<file path="src/rtl/sig_fp2fix_buf.sv">
// sig_fp2fix_buf: float32 to unsigned Q0.FRAC converter with FWFT FIFO.
// Define SIG_FIX_STATS_EN to enable the saturation counter.
module sig_fp2fix_buf #(
  parameter int DWIDTH         = 32,
  parameter int EXPONENT_WIDTH = 8,
  parameter int BIAS           = 127,
  parameter int FRAC           = 16,
  parameter int DEPTH          = 8,
  parameter int AW             = 3
) (
  input  logic              clk,
  input  logic              rst,
  input  logic              valid_in,
  input  logic [DWIDTH-1:0] y_in,
  output logic [FRAC-1:0]   m_data,
  output logic              m_valid,
  input  logic              m_ready,
  output logic [AW:0]       count,
  output logic              ovf,
  output logic              err_nan,
  output logic [15:0]       sat_count
);

  localparam int MW = DWIDTH - EXPONENT_WIDTH - 1;
  localparam int SW = $clog2(MW + 2);

  typedef enum logic [1:0] {
    C_ZERO,
    C_SAT,
    C_NORM
  } cls_t;

  logic                      sgn;
  logic [EXPONENT_WIDTH-1:0] exp_f;
  logic [MW-1:0]             man;
  logic                      is_nan;
  logic [31:0]               shw;
  cls_t                      cls_d;

  assign sgn    = y_in[DWIDTH-1];
  assign exp_f  = y_in[DWIDTH-2 -: EXPONENT_WIDTH];
  assign man    = y_in[MW-1:0];
  assign is_nan = (&exp_f) & (|man);
  assign shw    = 32'(BIAS + MW - FRAC) - 32'(exp_f);

  always_comb begin
    cls_d = C_NORM;
    if (is_nan || sgn || exp_f == '0)
      cls_d = C_ZERO;
    else if (32'(exp_f) >= 32'(BIAS))
      cls_d = C_SAT;
    else if (shw >= 32'(MW + 2))
      cls_d = C_ZERO;
  end

  logic          v1;
  logic          nan1;
  cls_t          cls1;
  logic [SW-1:0] sh1;
  logic [MW:0]   s1m;

  always_ff @(posedge clk) begin
    if (rst) begin
      v1   <= 1'b0;
      nan1 <= 1'b0;
      cls1 <= C_ZERO;
      sh1  <= '0;
      s1m  <= '0;
    end else begin
      v1   <= valid_in;
      nan1 <= valid_in & is_nan;
      cls1 <= cls_d;
      sh1  <= shw[SW-1:0];
      s1m  <= {1'b1, man};
    end
  end

  logic [MW:0]     shifted;
  logic            rbit;
  logic [MW+1:0]   sum;
  logic            ovr;
  logic [FRAC-1:0] code_d;

  // sh is at least 1 on the normal path, so sh-1 is a valid bit index
  assign shifted = s1m >> sh1;
  assign rbit    = s1m[sh1 - SW'(1)];
  assign sum     = {1'b0, shifted} + (MW + 2)'(rbit);
  assign ovr     = |sum[MW+1:FRAC];

  always_comb begin
    code_d = '0;
    unique case (cls1)
      C_SAT:   code_d = '1;
      C_NORM:  code_d = ovr ? '1 : sum[FRAC-1:0];
      default: code_d = '0;
    endcase
  end

  logic            v2;
  logic [FRAC-1:0] c2;

  always_ff @(posedge clk) begin
    if (rst) begin
      v2      <= 1'b0;
      c2      <= '0;
      err_nan <= 1'b0;
    end else begin
      v2 <= v1;
      c2 <= code_d;
      if (v1 && nan1)
        err_nan <= 1'b1;
    end
  end

`ifdef SIG_FIX_STATS_EN
  logic        sat_hit;
  logic [15:0] sat_q;

  assign sat_hit = v1 & ((cls1 == C_SAT) |
                         ((cls1 == C_NORM) & ovr));

  always_ff @(posedge clk) begin
    if (rst)
      sat_q <= '0;
    else if (sat_hit && sat_q != 16'hFFFF)
      sat_q <= sat_q + 16'd1;
  end

  assign sat_count = sat_q;
`else
  assign sat_count = '0;
`endif

  logic [FRAC-1:0] mem [DEPTH];
  logic [AW-1:0]   wp;
  logic [AW-1:0]   rp;
  logic [AW:0]     cnt;
  logic            full;
  logic            pop;
  logic            wr;

  assign full    = (cnt == (AW + 1)'(DEPTH));
  assign m_valid = (cnt != '0);
  assign pop     = m_valid & m_ready;
  // a pop frees the slot, so a full FIFO still accepts the push
  assign wr      = v2 & (~full | pop);
  assign count   = cnt;
  assign m_data  = m_valid ? mem[rp] : '0;

  always_ff @(posedge clk) begin
    if (wr)
      mem[wp] <= c2;
  end

  always_ff @(posedge clk) begin
    if (rst) begin
      wp  <= '0;
      rp  <= '0;
      cnt <= '0;
      ovf <= 1'b0;
    end else begin
      if (wr)
        wp <= wp + AW'(1);
      if (pop)
        rp <= rp + AW'(1);
      if (wr && !pop)
        cnt <= cnt + (AW + 1)'(1);
      else if (!wr && pop)
        cnt <= cnt - (AW + 1)'(1);
      if (v2 && full && !pop)
        ovf <= 1'b1;
    end
  end

endmodule

</file>
<file path="config.mk">
export PLATFORM = asap7
export DESIGN_NAME = sig_fp2fix_buf
export DESIGN_NICKNAME = d
export VERILOG_FILES = /design/src/rtl/sig_fp2fix_buf.sv
export SDC_FILE = /design/constraint.sdc
export NUM_CORES = 1
export LEC_CHECK = 0
export BUFFER_PORTS_ARGS = -buffer_cell BUFx2_ASAP7_75t_R
export CAP_MARGIN = 30
export CORE_ASPECT_RATIO = 1.1
export CORE_MARGIN = 1
export CORE_UTILIZATION = 62
export CORNER = WC
export DETAILED_ROUTE_END_ITERATION = 6
export PLACE_DENSITY_LB_ADDON = 0.15
export SYNTH_ARGS = -nofsm -noshare
export SYNTH_HDL_FRONTEND = slang
export SYNTH_SLANG_ARGS = --single-unit
export TNS_END_PERCENT = 1
</file>
<file path="constraint.sdc">
# times in ps, capacitances in fF
create_clock -name clk -period 745 [get_ports clk]
set_input_delay 111.75 -clock clk [delete_from_list [all_inputs] [get_ports clk]]
set_output_delay 111.75 -clock clk [all_outputs]
set_load 0.5 [all_outputs]
</file>
==> impl.org, run 1 <==
** Floorplanning
- Core box area :: between 200 and 300 um^2
- Initial cell density of the core :: 0.632
- During I/O placement, the number of pins put on the boundary was 75.
- DIE HEIGHT :: 19.0 um
- The die covers 332 um^2.
- The floorplan step set the die width to 17.5 um.
- In this run the core area contains 62 standard-cell rows.

** Setup path
- Cell family with most CP delay :: simple AND/OR/NAND/NOR gates
- The critical path contains buffers and inverters numbering 3 combined.
- Master of the slowest instance on the critical path :: DFFHQNx2
- Sort of element at the end of the critical path :: flop
- Among the stages of the critical path, the cell type that occurs most often is BUFx6f.
- STA puts the critical path data arrival time at 854 ps.
- Largest driver fanout on the critical path :: 16
- In this design, the stage delay of the slowest critical-path cell is around 130 ps.
- Data on the critical path is required at its endpoint by 862 ps.
- Traced cell by cell, the critical path runs through BUFx6f, AND2x2, AO211x2, AO33x2, OR2x2, AOI221x1, BUFx3, AND3x1, AND4x1, XNOR2x2, OR4x1, BUFx6f, OA21x2.
- Launching element type of the critical path :: flop
- By startpoint and endpoint, the worst setup path is classified as flop to flop.

** Clock network
- Number of buffers created by CTS :: 17
- CTS Hold Bufs :: 0
- Clock-pin slew was measured on the worst setup and hold paths at 29 ps.
- In this run the clock root is driven by a BUFx4.
- The clock tree synthesis step divided the H-tree into 4 levels.
- The clock net in this run drives a total of 193 sinks.
- Clock network latency to the later pin of the worst-skew pair :: 129 ps
- Clock buffer depth :: 2
- Clock tree from TritonCTS :: done

** Timing
- Max-slew violation count :: 0
- Hold is met by 8.38 ps.
- Between clock sinks in the finished design, the worst skew comes to around 11 ps.
- For the pin with the worst max-slew slack, the measured transition is ~240 ps.
- Final setup slack of the worst path :: 8.39 ps
- The number of hold violations in the final report was 0.
- After layout, the minimum clock period comes to 737 ps.
- Derived from the worst setup path, the maximum achievable clock frequency is 1360 MHz.
- In the finished design, the share of the clock period the worst path needs comes to 0.989.
- Setup violations remaining at the end of the flow were counted as 0.
- Setup repair after global routing could not meet its margin everywhere.
- Headroom to the max-slew limit :: 0.245

** Synthesis
- Sequential area share after synthesis :: 0.346
- Summing every instance area after synthesis gives 163 um^2.
- The synthesized design contains 193 register bits.
- For this run, the number of Yosys warnings is 1.
- A synthesized cell averages 0.126 um^2.
- Synthesized netlist cell count :: 1,289
- The netlist uses 46 different library cells.

** Power and ir drop
- In this run the static leakage power is 2110 nW.
- The worst-case IR drop observed on VDD is about 2.2 mV.
- Total design power :: slightly below 0.0008 W
- Power spread over the standard cell area amounts to 4420 nW/um^2.

** Detailed routing
- Violation count after the first detailed-routing iteration :: approximately 310
- Routed wire length per instance :: 2.25 um
- Overall routed net length :: 3310 um
- Wire segments on M3 add up to 1810 um in the final route.
- In the routed layout, each cell is associated on average with a via count of between 7 and 8.
- The detailed router put a total of 1150 um of wire on M2.
- The detail route stage leaves a number of antenna-violating nets equal to 0.
- The final route contains around 12,000 vias.
- Detailed Routing Iterations Pass 1 :: 4
- Wire length on M4 :: 300 um
- Post-route DRC violation count :: 0

** Final layout
- Post-layout nets :: 1,375
- Leaving out fill and tap cells, the most frequent cells in the layout are DFFHQNx1 (189), AND3x1 (143), NAND2x1 (138), AOI21x1 (115), BUFx2 (107).
- From synthesis to final layout, the design area changed by 8.16%.
- Antenna diode count :: 0
- In the final layout, the share of cells above drive strength 1 is 0.339.
- The library cell used most frequently in the layout, excluding fill and tap cells, is DFFHQNx1.

** Min path
- HP Class :: input pin to flop

** Place
- Final Wtd Congestion :: between 0.5 and 0.6
- Number of port buffers :: 58
- Post-DP HPWL :: roughly 2400 um
- At the placement stage, the worst setup path has a slack of 15.9 ps.

** Job
- Across the run, the number of max-cap violations was 0.

** Outcome
- Run status :: completed

** Global route
- Summed over all layers, the global routing overflow is 0.
- The number of global-route vias before repair came to about 11,000.
- Total track usage :: 0.120
- Entering global routing, the biggest net connects between 40 and 50 pins.
- First-pass GRT wire length :: 5210 um
==> per-layer routing <==
layer / GRT usage / share of wire / vias to the layer above
M4: 0.0221 / 0.091 / 64
M2: 0.265 / 0.35 / 6292
M6: 0 / 0 / 0
M3: 0.269 / 0.55 / 708
M7: 0 / 0 / -
M1: - / - / 4565
M5: 0.0203 / 0.016 / 0
==> Yosys cell counts (all sizes together) <==
cell type,number,area [um^2]
AOI211,3,0.525
AND4,13,1.33
OR5,10,1.17
AO21,33,2.90
BUF,112,9.32
XOR2,7,1.12
OA211,87,10.1
NOR2,20,1.75
OAI21,5,0.583
INV,106,4.69
AOI221,3,0.612
DFFHQN,193,56.3
AND5,8,1.11
AO222,2,0.350
AOI21,115,13.4
AO33,2,0.292
AOI22,5,0.729
OAI22,4,0.583
TIELO,1,0.0437
AO22,6,0.787
XNOR2,21,3.41
OA222,1,0.175
FA,2,0.408
OR2,7,0.612
NAND2,139,12.2
AND2,83,7.32
AND3,143,12.5
OA31,12,2.62
AO221,8,1.17
OA22,5,0.729
OA21,54,5.51
AO211,9,2.10
AO32,6,0.700
OR4,7,0.714
OR3,57,5.00
==> power by group <==
| group | switching (W) | internal [W] |
|---|---|---|
| Clock | 0.000106 | 0.0000996 |
| Sequential | 0.0000263 | 0.000282 |
| Combinational | 0.000120 | 0.000143 |
==> flip-flops by register name, summed over array words and instances, names as in the netlist, named ones only <==
name / cells
mem: 128
s1m: 24
c2: 16
sh1: 5
count: 4
rp: 3
wp: 3
cls1: 2
err_nan: 1
nan1: 1
ovf: 1
v1: 1
v2: 1
==> per-stage QoR <==
stage          std cells  instance area [um^2]  setup TNS [ps]   util
2_1_floorplan       1304                   164               0      -
5_1_grt             1474                   176           -66.1  0.684
4_1_cts             1464                   175               0  0.678
3_3_place_gp        1432                   167               0  0.648
6_report            1474                   176               0  0.684
3_5_place_dp        1432                   167               0  0.648
==> repair_timing <==
item / CTS / global route
endpoints found under the setup margin: 2 / 16
cloned: 0 / 5
pin swaps: 0 / 3
endpoints found under the hold margin: 0 / 0
resized for setup: 1 / 9
setup buffers: 0 / 5
==> final timing paths <==
kind                   from        end  slack, ps  depth (start not counted)
setup / recovery     sh1[1]      c2[0]          8                         13
hold / removal          rst         v2          8                          2
setup reg to reg     sh1[1]      c2[0]          8                         13
hold reg to reg   mem[3][0]  mem[3][0]         77                          1
==> logic make-up after synthesis <==
family	after synthesis	share of synthesized area
other	1	0.000269
adder cells (fa/ha/maj)	2	0.00251
XOR/XNOR	28	0.0278
AO/OA/AOI/OAI	360	0.270
AND/OR/NAND/NOR	487	0.268
flip-flops	193	0.346
buffers and inverters	218	0.0860
==> final cells by class <==
class | instances | area (um^2)
flip-flops and latches | 193 | 56.4
well taps | 124 | 3.62
clock inverters | 13 | 3.91
fillers | 1329 | 81.5
repair buffers | 124 | 9.89
multi-input cells | 879 | 93.0
inverters | 106 | 4.74
tie cells | 16 | 0.700
clock buffers | 19 | 3.92
Power figures use the tool's default switching activity.
==> inputs of run 2 (changes only) <==
--- a/config.mk
+++ b/config.mk
@@ -9,7 +9,7 @@
 export CAP_MARGIN = 30
 export CORE_ASPECT_RATIO = 1.1
 export CORE_MARGIN = 1
-export CORE_UTILIZATION = 62
+export CORE_UTILIZATION = 60
 export CORNER = WC
 export DETAILED_ROUTE_END_ITERATION = 6
 export PLACE_DENSITY_LB_ADDON = 0.15
==> run 2 against run 1 <==
Against the previous run: clock-buffer cell count is the same; setup slack lost 5.4 ps; clock skew shrank 0.051 ps; die area grew 3.0%; maximum frequency shrank 0.73%; core utilization shrank 0.67 points; global-route usage shrank 0.13 points; sequential cell count is the same; hold slack lost 1.2 ps; critical path depth grew 1; non-clock buffer count grew 23; routed wire length grew 3.1%; largest cell class unchanged; largest power group unchanged; highest routed layer unchanged.
==> impl.org, run 2 (same netlist as run 1, synthesis figures left out) <==
** Setup path
- The most critical setup path has its endpoint at c2[3].
- The largest driver fanout on the critical path came to 8 (-8).
- The longest individual stage delay on the worst path came to 116 ps (-10 ps).
- The worst register-to-register path ends at c2[3].
- The critical path is of the flop to flop type.
- Start point of the critical path :: sh1[1]
- Sort of element at the end of the critical path :: flop
- The data required time at the worst endpoint came to 865 ps (+2 ps).
- Master of the slowest instance on the critical path :: DFFHQNx2
- STA classifies the critical path startpoint as a flop.
- The logic depth of the worst register-to-register path came to 14 (+1).
- The signal on the critical path passes through BUFx12f, BUFx12f, NAND2x1, OA21x2, OA22x2, OA211x2, AO221x1, AND4x2, BUFx6f, AND5x2, XOR2x2, BUFx6f, OR5x1, OA21x2.
- The flop-to-flop setup slack is 3 ps (-5 ps).
- Critical register-to-register path startpoint :: sh1[1]
- WP data arrival :: 862 ps (+8 ps)

** Floorplanning
- Number of placement rows :: 63 (+1.6%)
- Initial cell density of the core :: 0.611 (-0.0208)
- The area of the die is 341 um^2 (+3.0%).
- Core box area :: 266 um^2 (+3.4%)
- The horizontal extent of the die was 17.7 um (+1.5%).
- The boundary pin count came to 75 (unchanged).
- DIE HEIGHT :: 19.3 um (+1.5%)

** Detailed routing
- The DRC violations left is 0 (unchanged).
- The vias per cell was 7.91 (+0.21%).
- The via total after detailed routing was 11,851 (+1.9%).
- The detail-routed net length per standard cell came to 2.28 um (+1.4%).
- The final wirelength is 3420 um (+3.1%).
- Residual antenna-violating net count after detailed routing :: 0 (unchanged)
- Detailed Routing Iterations Pass 1 :: 4 (unchanged)
- Violation count after the first detailed-routing iteration :: 259 (-18%)

** Timing
- Maximum operating frequency :: 1350 MHz (-0.73%)
- Transition at the pin with the smallest max-transition slack :: 226 ps (-15.0 ps)
- Final-report hold violation count :: 0 (unchanged)
- The final clock skew came to 10.8 ps (-0.0510 ps).
- The final number of setup-violating endpoints came to 0 (unchanged).
- Final Critical Period :: 742 ps (+5.39 ps)
- Setup repair after global routing could not meet its margin everywhere.
- Worst-case hold slack :: 7.18 ps (-1.20 ps)
- Max-slew violation count :: 0 (unchanged)
- The share of the clock period used by the worst path is 0.996 (+0.00724).
- The tightest slew margin relative to the limit came to 0.292 (+0.0468).

** Final layout
- The top cell types in the final layout, fill and taps aside, are DFFHQNx1 (189), AND3x1 (142), NAND2x1 (135), BUFx2 (119), AOI21x1 (115).
- Post-route cell area :: 180 um^2 (+2.4%)
- The share of post-route cells with drive strength above 1 is 0.355 (+0.0162).
- The flip-flop count of the largest register after layout is 128 (unchanged).
- Area growth from synthesis to layout :: 10.7%
- The antenna diode instance count came to 0 (unchanged).
- Layout filler cell count :: 1,431 (+7.7%)
- Post-layout nets :: 1,398 (+1.7%)
- The library cell used most frequently in the layout, excluding fill and tap cells, is DFFHQNx1.
- The largest registers in the layout are mem: 128 flops, s1m: 24 flops, c2: 16 flops.
- Largest reg by FF count :: mem

** Clock network
- Clock sinks :: 193 (unchanged)
- The H-tree level count was 4 (unchanged).
- Clock tree from TritonCTS :: done
- The clock latency on the worst-skew pair is 130 ps (+2 ps).
- The root buffer cell chosen for the clock tree is BUFx4.
- Clock edge transition at the registers on the reported setup and hold paths :: 30 ps (about the same)
- The number of buffers inserted during clock tree synthesis is 17 (unchanged).
- Clock buffer depth :: 2 (unchanged)

** Global route
- The overall track demand over capacity in global routing came to 0.118 (-0.00132).
- First-pass GRT wire length :: 5280 um (+1.4%)
- The maximum number of pins on one net before global-route repair is 43 (+4.9%).
- Number of global-route vias before repair :: 10,572 (+0.22%)
- The remaining global-route overflow came to 0 (unchanged).

** Power and ir drop
- Peak supply drop :: 2.82 mV (+30%)
- The power density over the cells was 4460 nW/um^2 (+0.98%).
- Leakage power of the design :: 2190 nW (+4.0%)

** Job
- Number of maximum-capacitance violations :: 0 (unchanged)

** Min path
- In this run the worst hold path is classified as input pin to flop.

** Outcome
- Run status :: completed

** Place
- The placed standard-cell area was 169 um^2 (+1.1%).
- The global placer's final weighted congestion is 0.614 (+5.1%).
- Post-DP HPWL :: 2460 um (+3.9%)
- The number of port buffers came to 58 (unchanged).
[run 2: power breakdown]
group          switching (W)  total (W)  internal, W
clock               0.000113   0.000225     0.000111
sequential         0.0000269   0.000309     0.000282
combinational       0.000122   0.000271     0.000147
total               0.000262   0.000805     0.000541
[run 2: final cells by class]
cell class                 count  area, um^2  share of cell area
timing repair buffer         147        12.6              0.0701
sequential                   193        56.4               0.312
tap                          126        3.67              0.0204
multi-input combinational    879        93.6               0.519
clock inverter                13        4.40              0.0244
clock buffer                  19        4.24              0.0235
tie                           16       0.700             0.00388
inverter                     106        4.74              0.0263
[run 2: routing by layer]
metal,up-vias,track usage,wire [um],share of wire
M7,-,0,0,0
M6,0,0,0,0
M5,0,0.0223,68,0.020
M4,70,0.0261,319,0.093
M3,723,0.259,1800,0.53
M2,6446,0.264,1230,0.36
M1,4612,-,-,-
[run 2: worst min path at each step]
stage,startpoint,end,cells after the start
after CTS,y_in[30],nan1,2
after floorplan,v1,v2,1
after global routing,y_in[30],nan1,2
after detailed placement,mem[3][2],mem[3][2],1
after global placement,mem[3][2],mem[3][2],1
final,y_in[30],nan1,2
[run 2: stage by stage]
step           total power (W)  TNS [ps]  worst slack (ps)  instances   util
2_1_floorplan         0.000531         0              34.5       1304      -
3_3_place_gp          0.000581         0              8.90       1452  0.633
3_5_place_dp          0.000584     -6.14             -1.73       1452  0.633
4_1_cts               0.000801         0             0.126       1484  0.667
5_1_grt               0.000828      -103             -9.64       1499  0.677
6_report              0.000805         0              3.00       1499  0.677
[run 2: critical path: cells and delay by family (launching register included)]
family                    cells  cell delay, ps
buffers and inverters         4             145
AOI/OAI and AO/OA             5             201
and+or+nand+nor               4             215
xor gates and xnor gates      1              48
DFF                           1             116
[run 2: timing repair]
action | 4_1_cts | 5_1_grt
hold buffers | 0 | 0
gates resized for setup | 4 | 24
setup buffers | 0 | 11
pin swaps | 1 | 14
endpoints found under the setup margin | 16 | 16
cloned | 0 | 4
==> inputs of run 3 (changes only) <==
--- a/config.mk
+++ b/config.mk
@@ -13,6 +13,7 @@
 export CORNER = WC
 export DETAILED_ROUTE_END_ITERATION = 6
 export PLACE_DENSITY_LB_ADDON = 0.15
+export REMOVE_ABC_BUFFERS = 1
 export SYNTH_ARGS = -nofsm -noshare
 export SYNTH_HDL_FRONTEND = slang
 export SYNTH_SLANG_ARGS = --single-unit
==> run 3 against run 2 <==
Against the previous run: design area is 3.2% lower; clock power is 11% lower; largest power group unchanged; register-to-register slack hardly changed; critical path depth is 1 lower; global-route usage is 0.59 points lower; largest cell class unchanged; sequential share of layout area is 1.0 points higher.
==> impl.org, run 3 (same netlist as run 1, synthesis figures left out) <==
** Setup path
- Launching element type of the critical path :: flop
- Sort of element at the end of the critical path :: flop
- Depth of the worst register-to-register path :: 13 (-1)
- The largest driver fanout on the critical path is 8 (unchanged).
- Critical register-to-register path startpoint :: sh1[1]
- Setup Crit Path Kind :: flop to flop
- The flop-to-flop setup slack was 4 ps (about the same).
- The critical path arrival is 861 ps (about the same).
- The data required time at the worst endpoint was 865 ps (about the same).
- FF-to-FF End :: c2[0]

** Floorplanning
- Die W :: 17.7 um (unchanged)
- Die area :: 341 um^2 (unchanged)
- Top Ports :: 75 (unchanged)
- The height of the die is 19.3 um (unchanged).
- The initial cell density of the core is 0.611 (unchanged).
- The number of standard-cell rows in the floorplan was 63 (unchanged).
- Core box area :: 266 um^2 (unchanged)

** Place
- Total instance count after detailed placement :: 1,429 (-1.6%)
- The global placer's final weighted congestion was 0.586 (-4.6%).
- The placed standard-cell area was 167 um^2 (-1.3%).
- The number of port buffers was 58 (unchanged).
- Post-DP HPWL :: 2330 um (-5.4%)
- Worst Setup Slack post-DPL :: 10.2 ps (+11.9 ps)

** Final layout
- The post-route non-filler standard cell count is 1,472 (-1.8%).
- Post-layout nets :: 1,371 (-1.9%)
- The fill cell total of the finished layout came to 1,435 (+0.28%).
- Area growth from synthesis to layout :: 7.19%
- Leading cell type in the layout, fill and taps excluded :: DFFHQNx1
- Largest reg by FF count :: mem
- Registers with the highest flip-flop counts :: mem: 128 flops, s1m: 24 flops, c2: 16 flops
- Highest-count cells in the layout ignoring fill and taps :: DFFHQNx1 (188), AND3x1 (143), NAND2x1 (139), AOI21x1 (115)
- The share of post-route cells with drive strength above 1 came to 0.337 (-0.0174).
- The area occupied by multi-input gates was 93.0 um^2 (-0.64%).
- The sequential cell area in the final layout was 56.4 um^2 (about the same).
- Post-route cell area :: 175 um^2 (-3.2%)
- The flip-flop count of the largest register after layout came to 128 (unchanged).
- The antenna diode instance count was 0 (unchanged).

** Min path
- HP Class :: input pin to flop
- The number of cells on the worst hold path was 2 (unchanged).
- Endpoint, Worst Hold :: nan1
- Start point of the worst min-delay path :: y_in[30]

** Timing
- Final cycle utilization of the critical path :: 0.995 (-0.00140)
- The final number of setup-violating endpoints is 0 (unchanged).
- Worst-case hold slack :: 11.4 ps (+4.19 ps)
- Maximum operating frequency :: 1350 MHz (+0.14%)
- Final Critical Period :: 741 ps (-1.04 ps)
- Final-report hold violation count :: 0 (unchanged)
- Post-route clock skew :: 10.7 ps (-0.162 ps)
- The tightest slew margin relative to the limit is 0.297 (+0.00502).
- The number of max-slew violations in the final report is 0 (unchanged).
- The smallest setup slack after layout came to 4.04 ps (+1.04 ps).
- Unrepaired setup endpoints after global routing :: yes
- The transition time of the tightest slew-check pin was 225 ps (-1.61 ps).

** Detailed routing
- The initial DRC count came to 308 (+19%).
- The remaining antenna violation count came to 0 (unchanged).
- The wire length on M4 was 242 um (-24%).
- The total length of routed M3 wires was 1720 um (-4.4%).
- Overall routed net length :: 3210 um (-6.1%)
- The vias per cell is 7.73 (-2.2%).
- The detailed-router iteration count before antenna repair is 4 (unchanged).
- Routed wire length per instance :: 2.18 um (-4.4%)
- The DRC violations left came to 0 (unchanged).
- The M2 wire length is 1150 um (-6.0%).
- The via total after detailed routing was 11,385 (-3.9%).

** Job
- The number of max-cap violations is 0 (unchanged).

** Clock network
- CTS Root Cell :: BUFx4
- TritonCTS built the clock tree.
- Clock edge transition at the registers on the reported setup and hold paths :: 29 ps (about the same)
- Clock network latency to the later pin of the worst-skew pair :: 129 ps (about the same)
- Clock sinks :: 193 (unchanged)
- The H-tree level count came to 4 (unchanged).
- Number of buffers created by CTS :: 17 (unchanged)
- Clock buffer depth :: 2 (unchanged)

** Power and ir drop
- The power density over the cells was 4410 nW/um^2 (-1.0%).
- The total leakage power came to 2110 nW (-3.9%).
- Peak supply drop :: 2.10 mV (-25%)
- The final total power was 0.000771 W (-4.2%).

** Global route
- The wire length of the first global-routing pass came to 5050 um (-4.3%).
- The number of global-route vias before repair came to 10,474 (-0.93%).
- The maximum number of pins on one net before global-route repair is 43 (unchanged).
- The overall track demand over capacity in global routing was 0.112 (-0.00586).
- The remaining global-route overflow was 0 (unchanged).

** Outcome
- The run finished with clean final reports.
-- run 3: power by group --
part	total [W]	leakage, nW	switching, W	internal (W)
registers	0.000307	589	0.0000245	0.000282
logic	0.000264	1410	0.000119	0.000144
clock network	0.000200	112	0.0000922	0.000107
-- run 3: what timing repair did --
item / CTS / global route
cloned: 0 / 5
gates resized for setup: 0 / 13
hold buffers: 0 / 0
endpoints found under the setup margin: 3 / 16
pin swaps: 1 / 2
hold endpoints to repair: 0 / 0
setup buffers: 0 / 6
-- run 3: through the flow --
step | utilization | TNS, ps
final | 0.655 | 0
after global routing | 0.655 | -126
after CTS | 0.649 | 0
after detailed placement | 0.626 | 0
after global placement | 0.626 | 0
after floorplan | - | -9830
-- run 3: critical path: stages, from the launching register on --
cell and delay [ps]:
DFFHQNx2 108, BUFx3 43, BUFx12f 28, AND2x2 34
AO211x2 42, AO33x2 65, OR2x2 42, AOI221x1 31
BUFx2 38, AND3x1 42, AND5x2 69, XNOR2x2 72
OR5x1 76, OA21x2 39
-- run 3: worst max path at each step --
stage | from | endpoint | depth (start not counted)
6_report | sh1[1] | c2[0] | 13
5_1_grt | sh1[1] | c2[9] | 12
4_1_cts | sh1[0] | c2[8] | 11
3_5_place_dp | sh1[0] | c2[9] | 11
3_3_place_gp | sh1[0] | c2[8] | 11
2_1_floorplan | sh1[1] | c2[10] | 10
-- run 3: final cells by class --
type | instances | area share
timing repair buffer | 120 | 0.0568
inverter | 106 | 0.0271
tie | 16 | 0.00401
clock inverter | 9 | 0.00902
sequential | 193 | 0.323
clock buffer | 23 | 0.0264
tap | 126 | 0.0210
multi-input combinational | 879 | 0.533
-- run 3: layer usage --
metal | part of all wire | up-vias | global-route usage
M7 | 0 | - | 0
M6 | 0 | 0 | 0
M5 | 0.028 | 0 | 0.0288
M4 | 0.075 | 78 | 0.0231
M3 | 0.54 | 589 | 0.253
M2 | 0.36 | 6160 | 0.237
M1 | - | 4558 | -
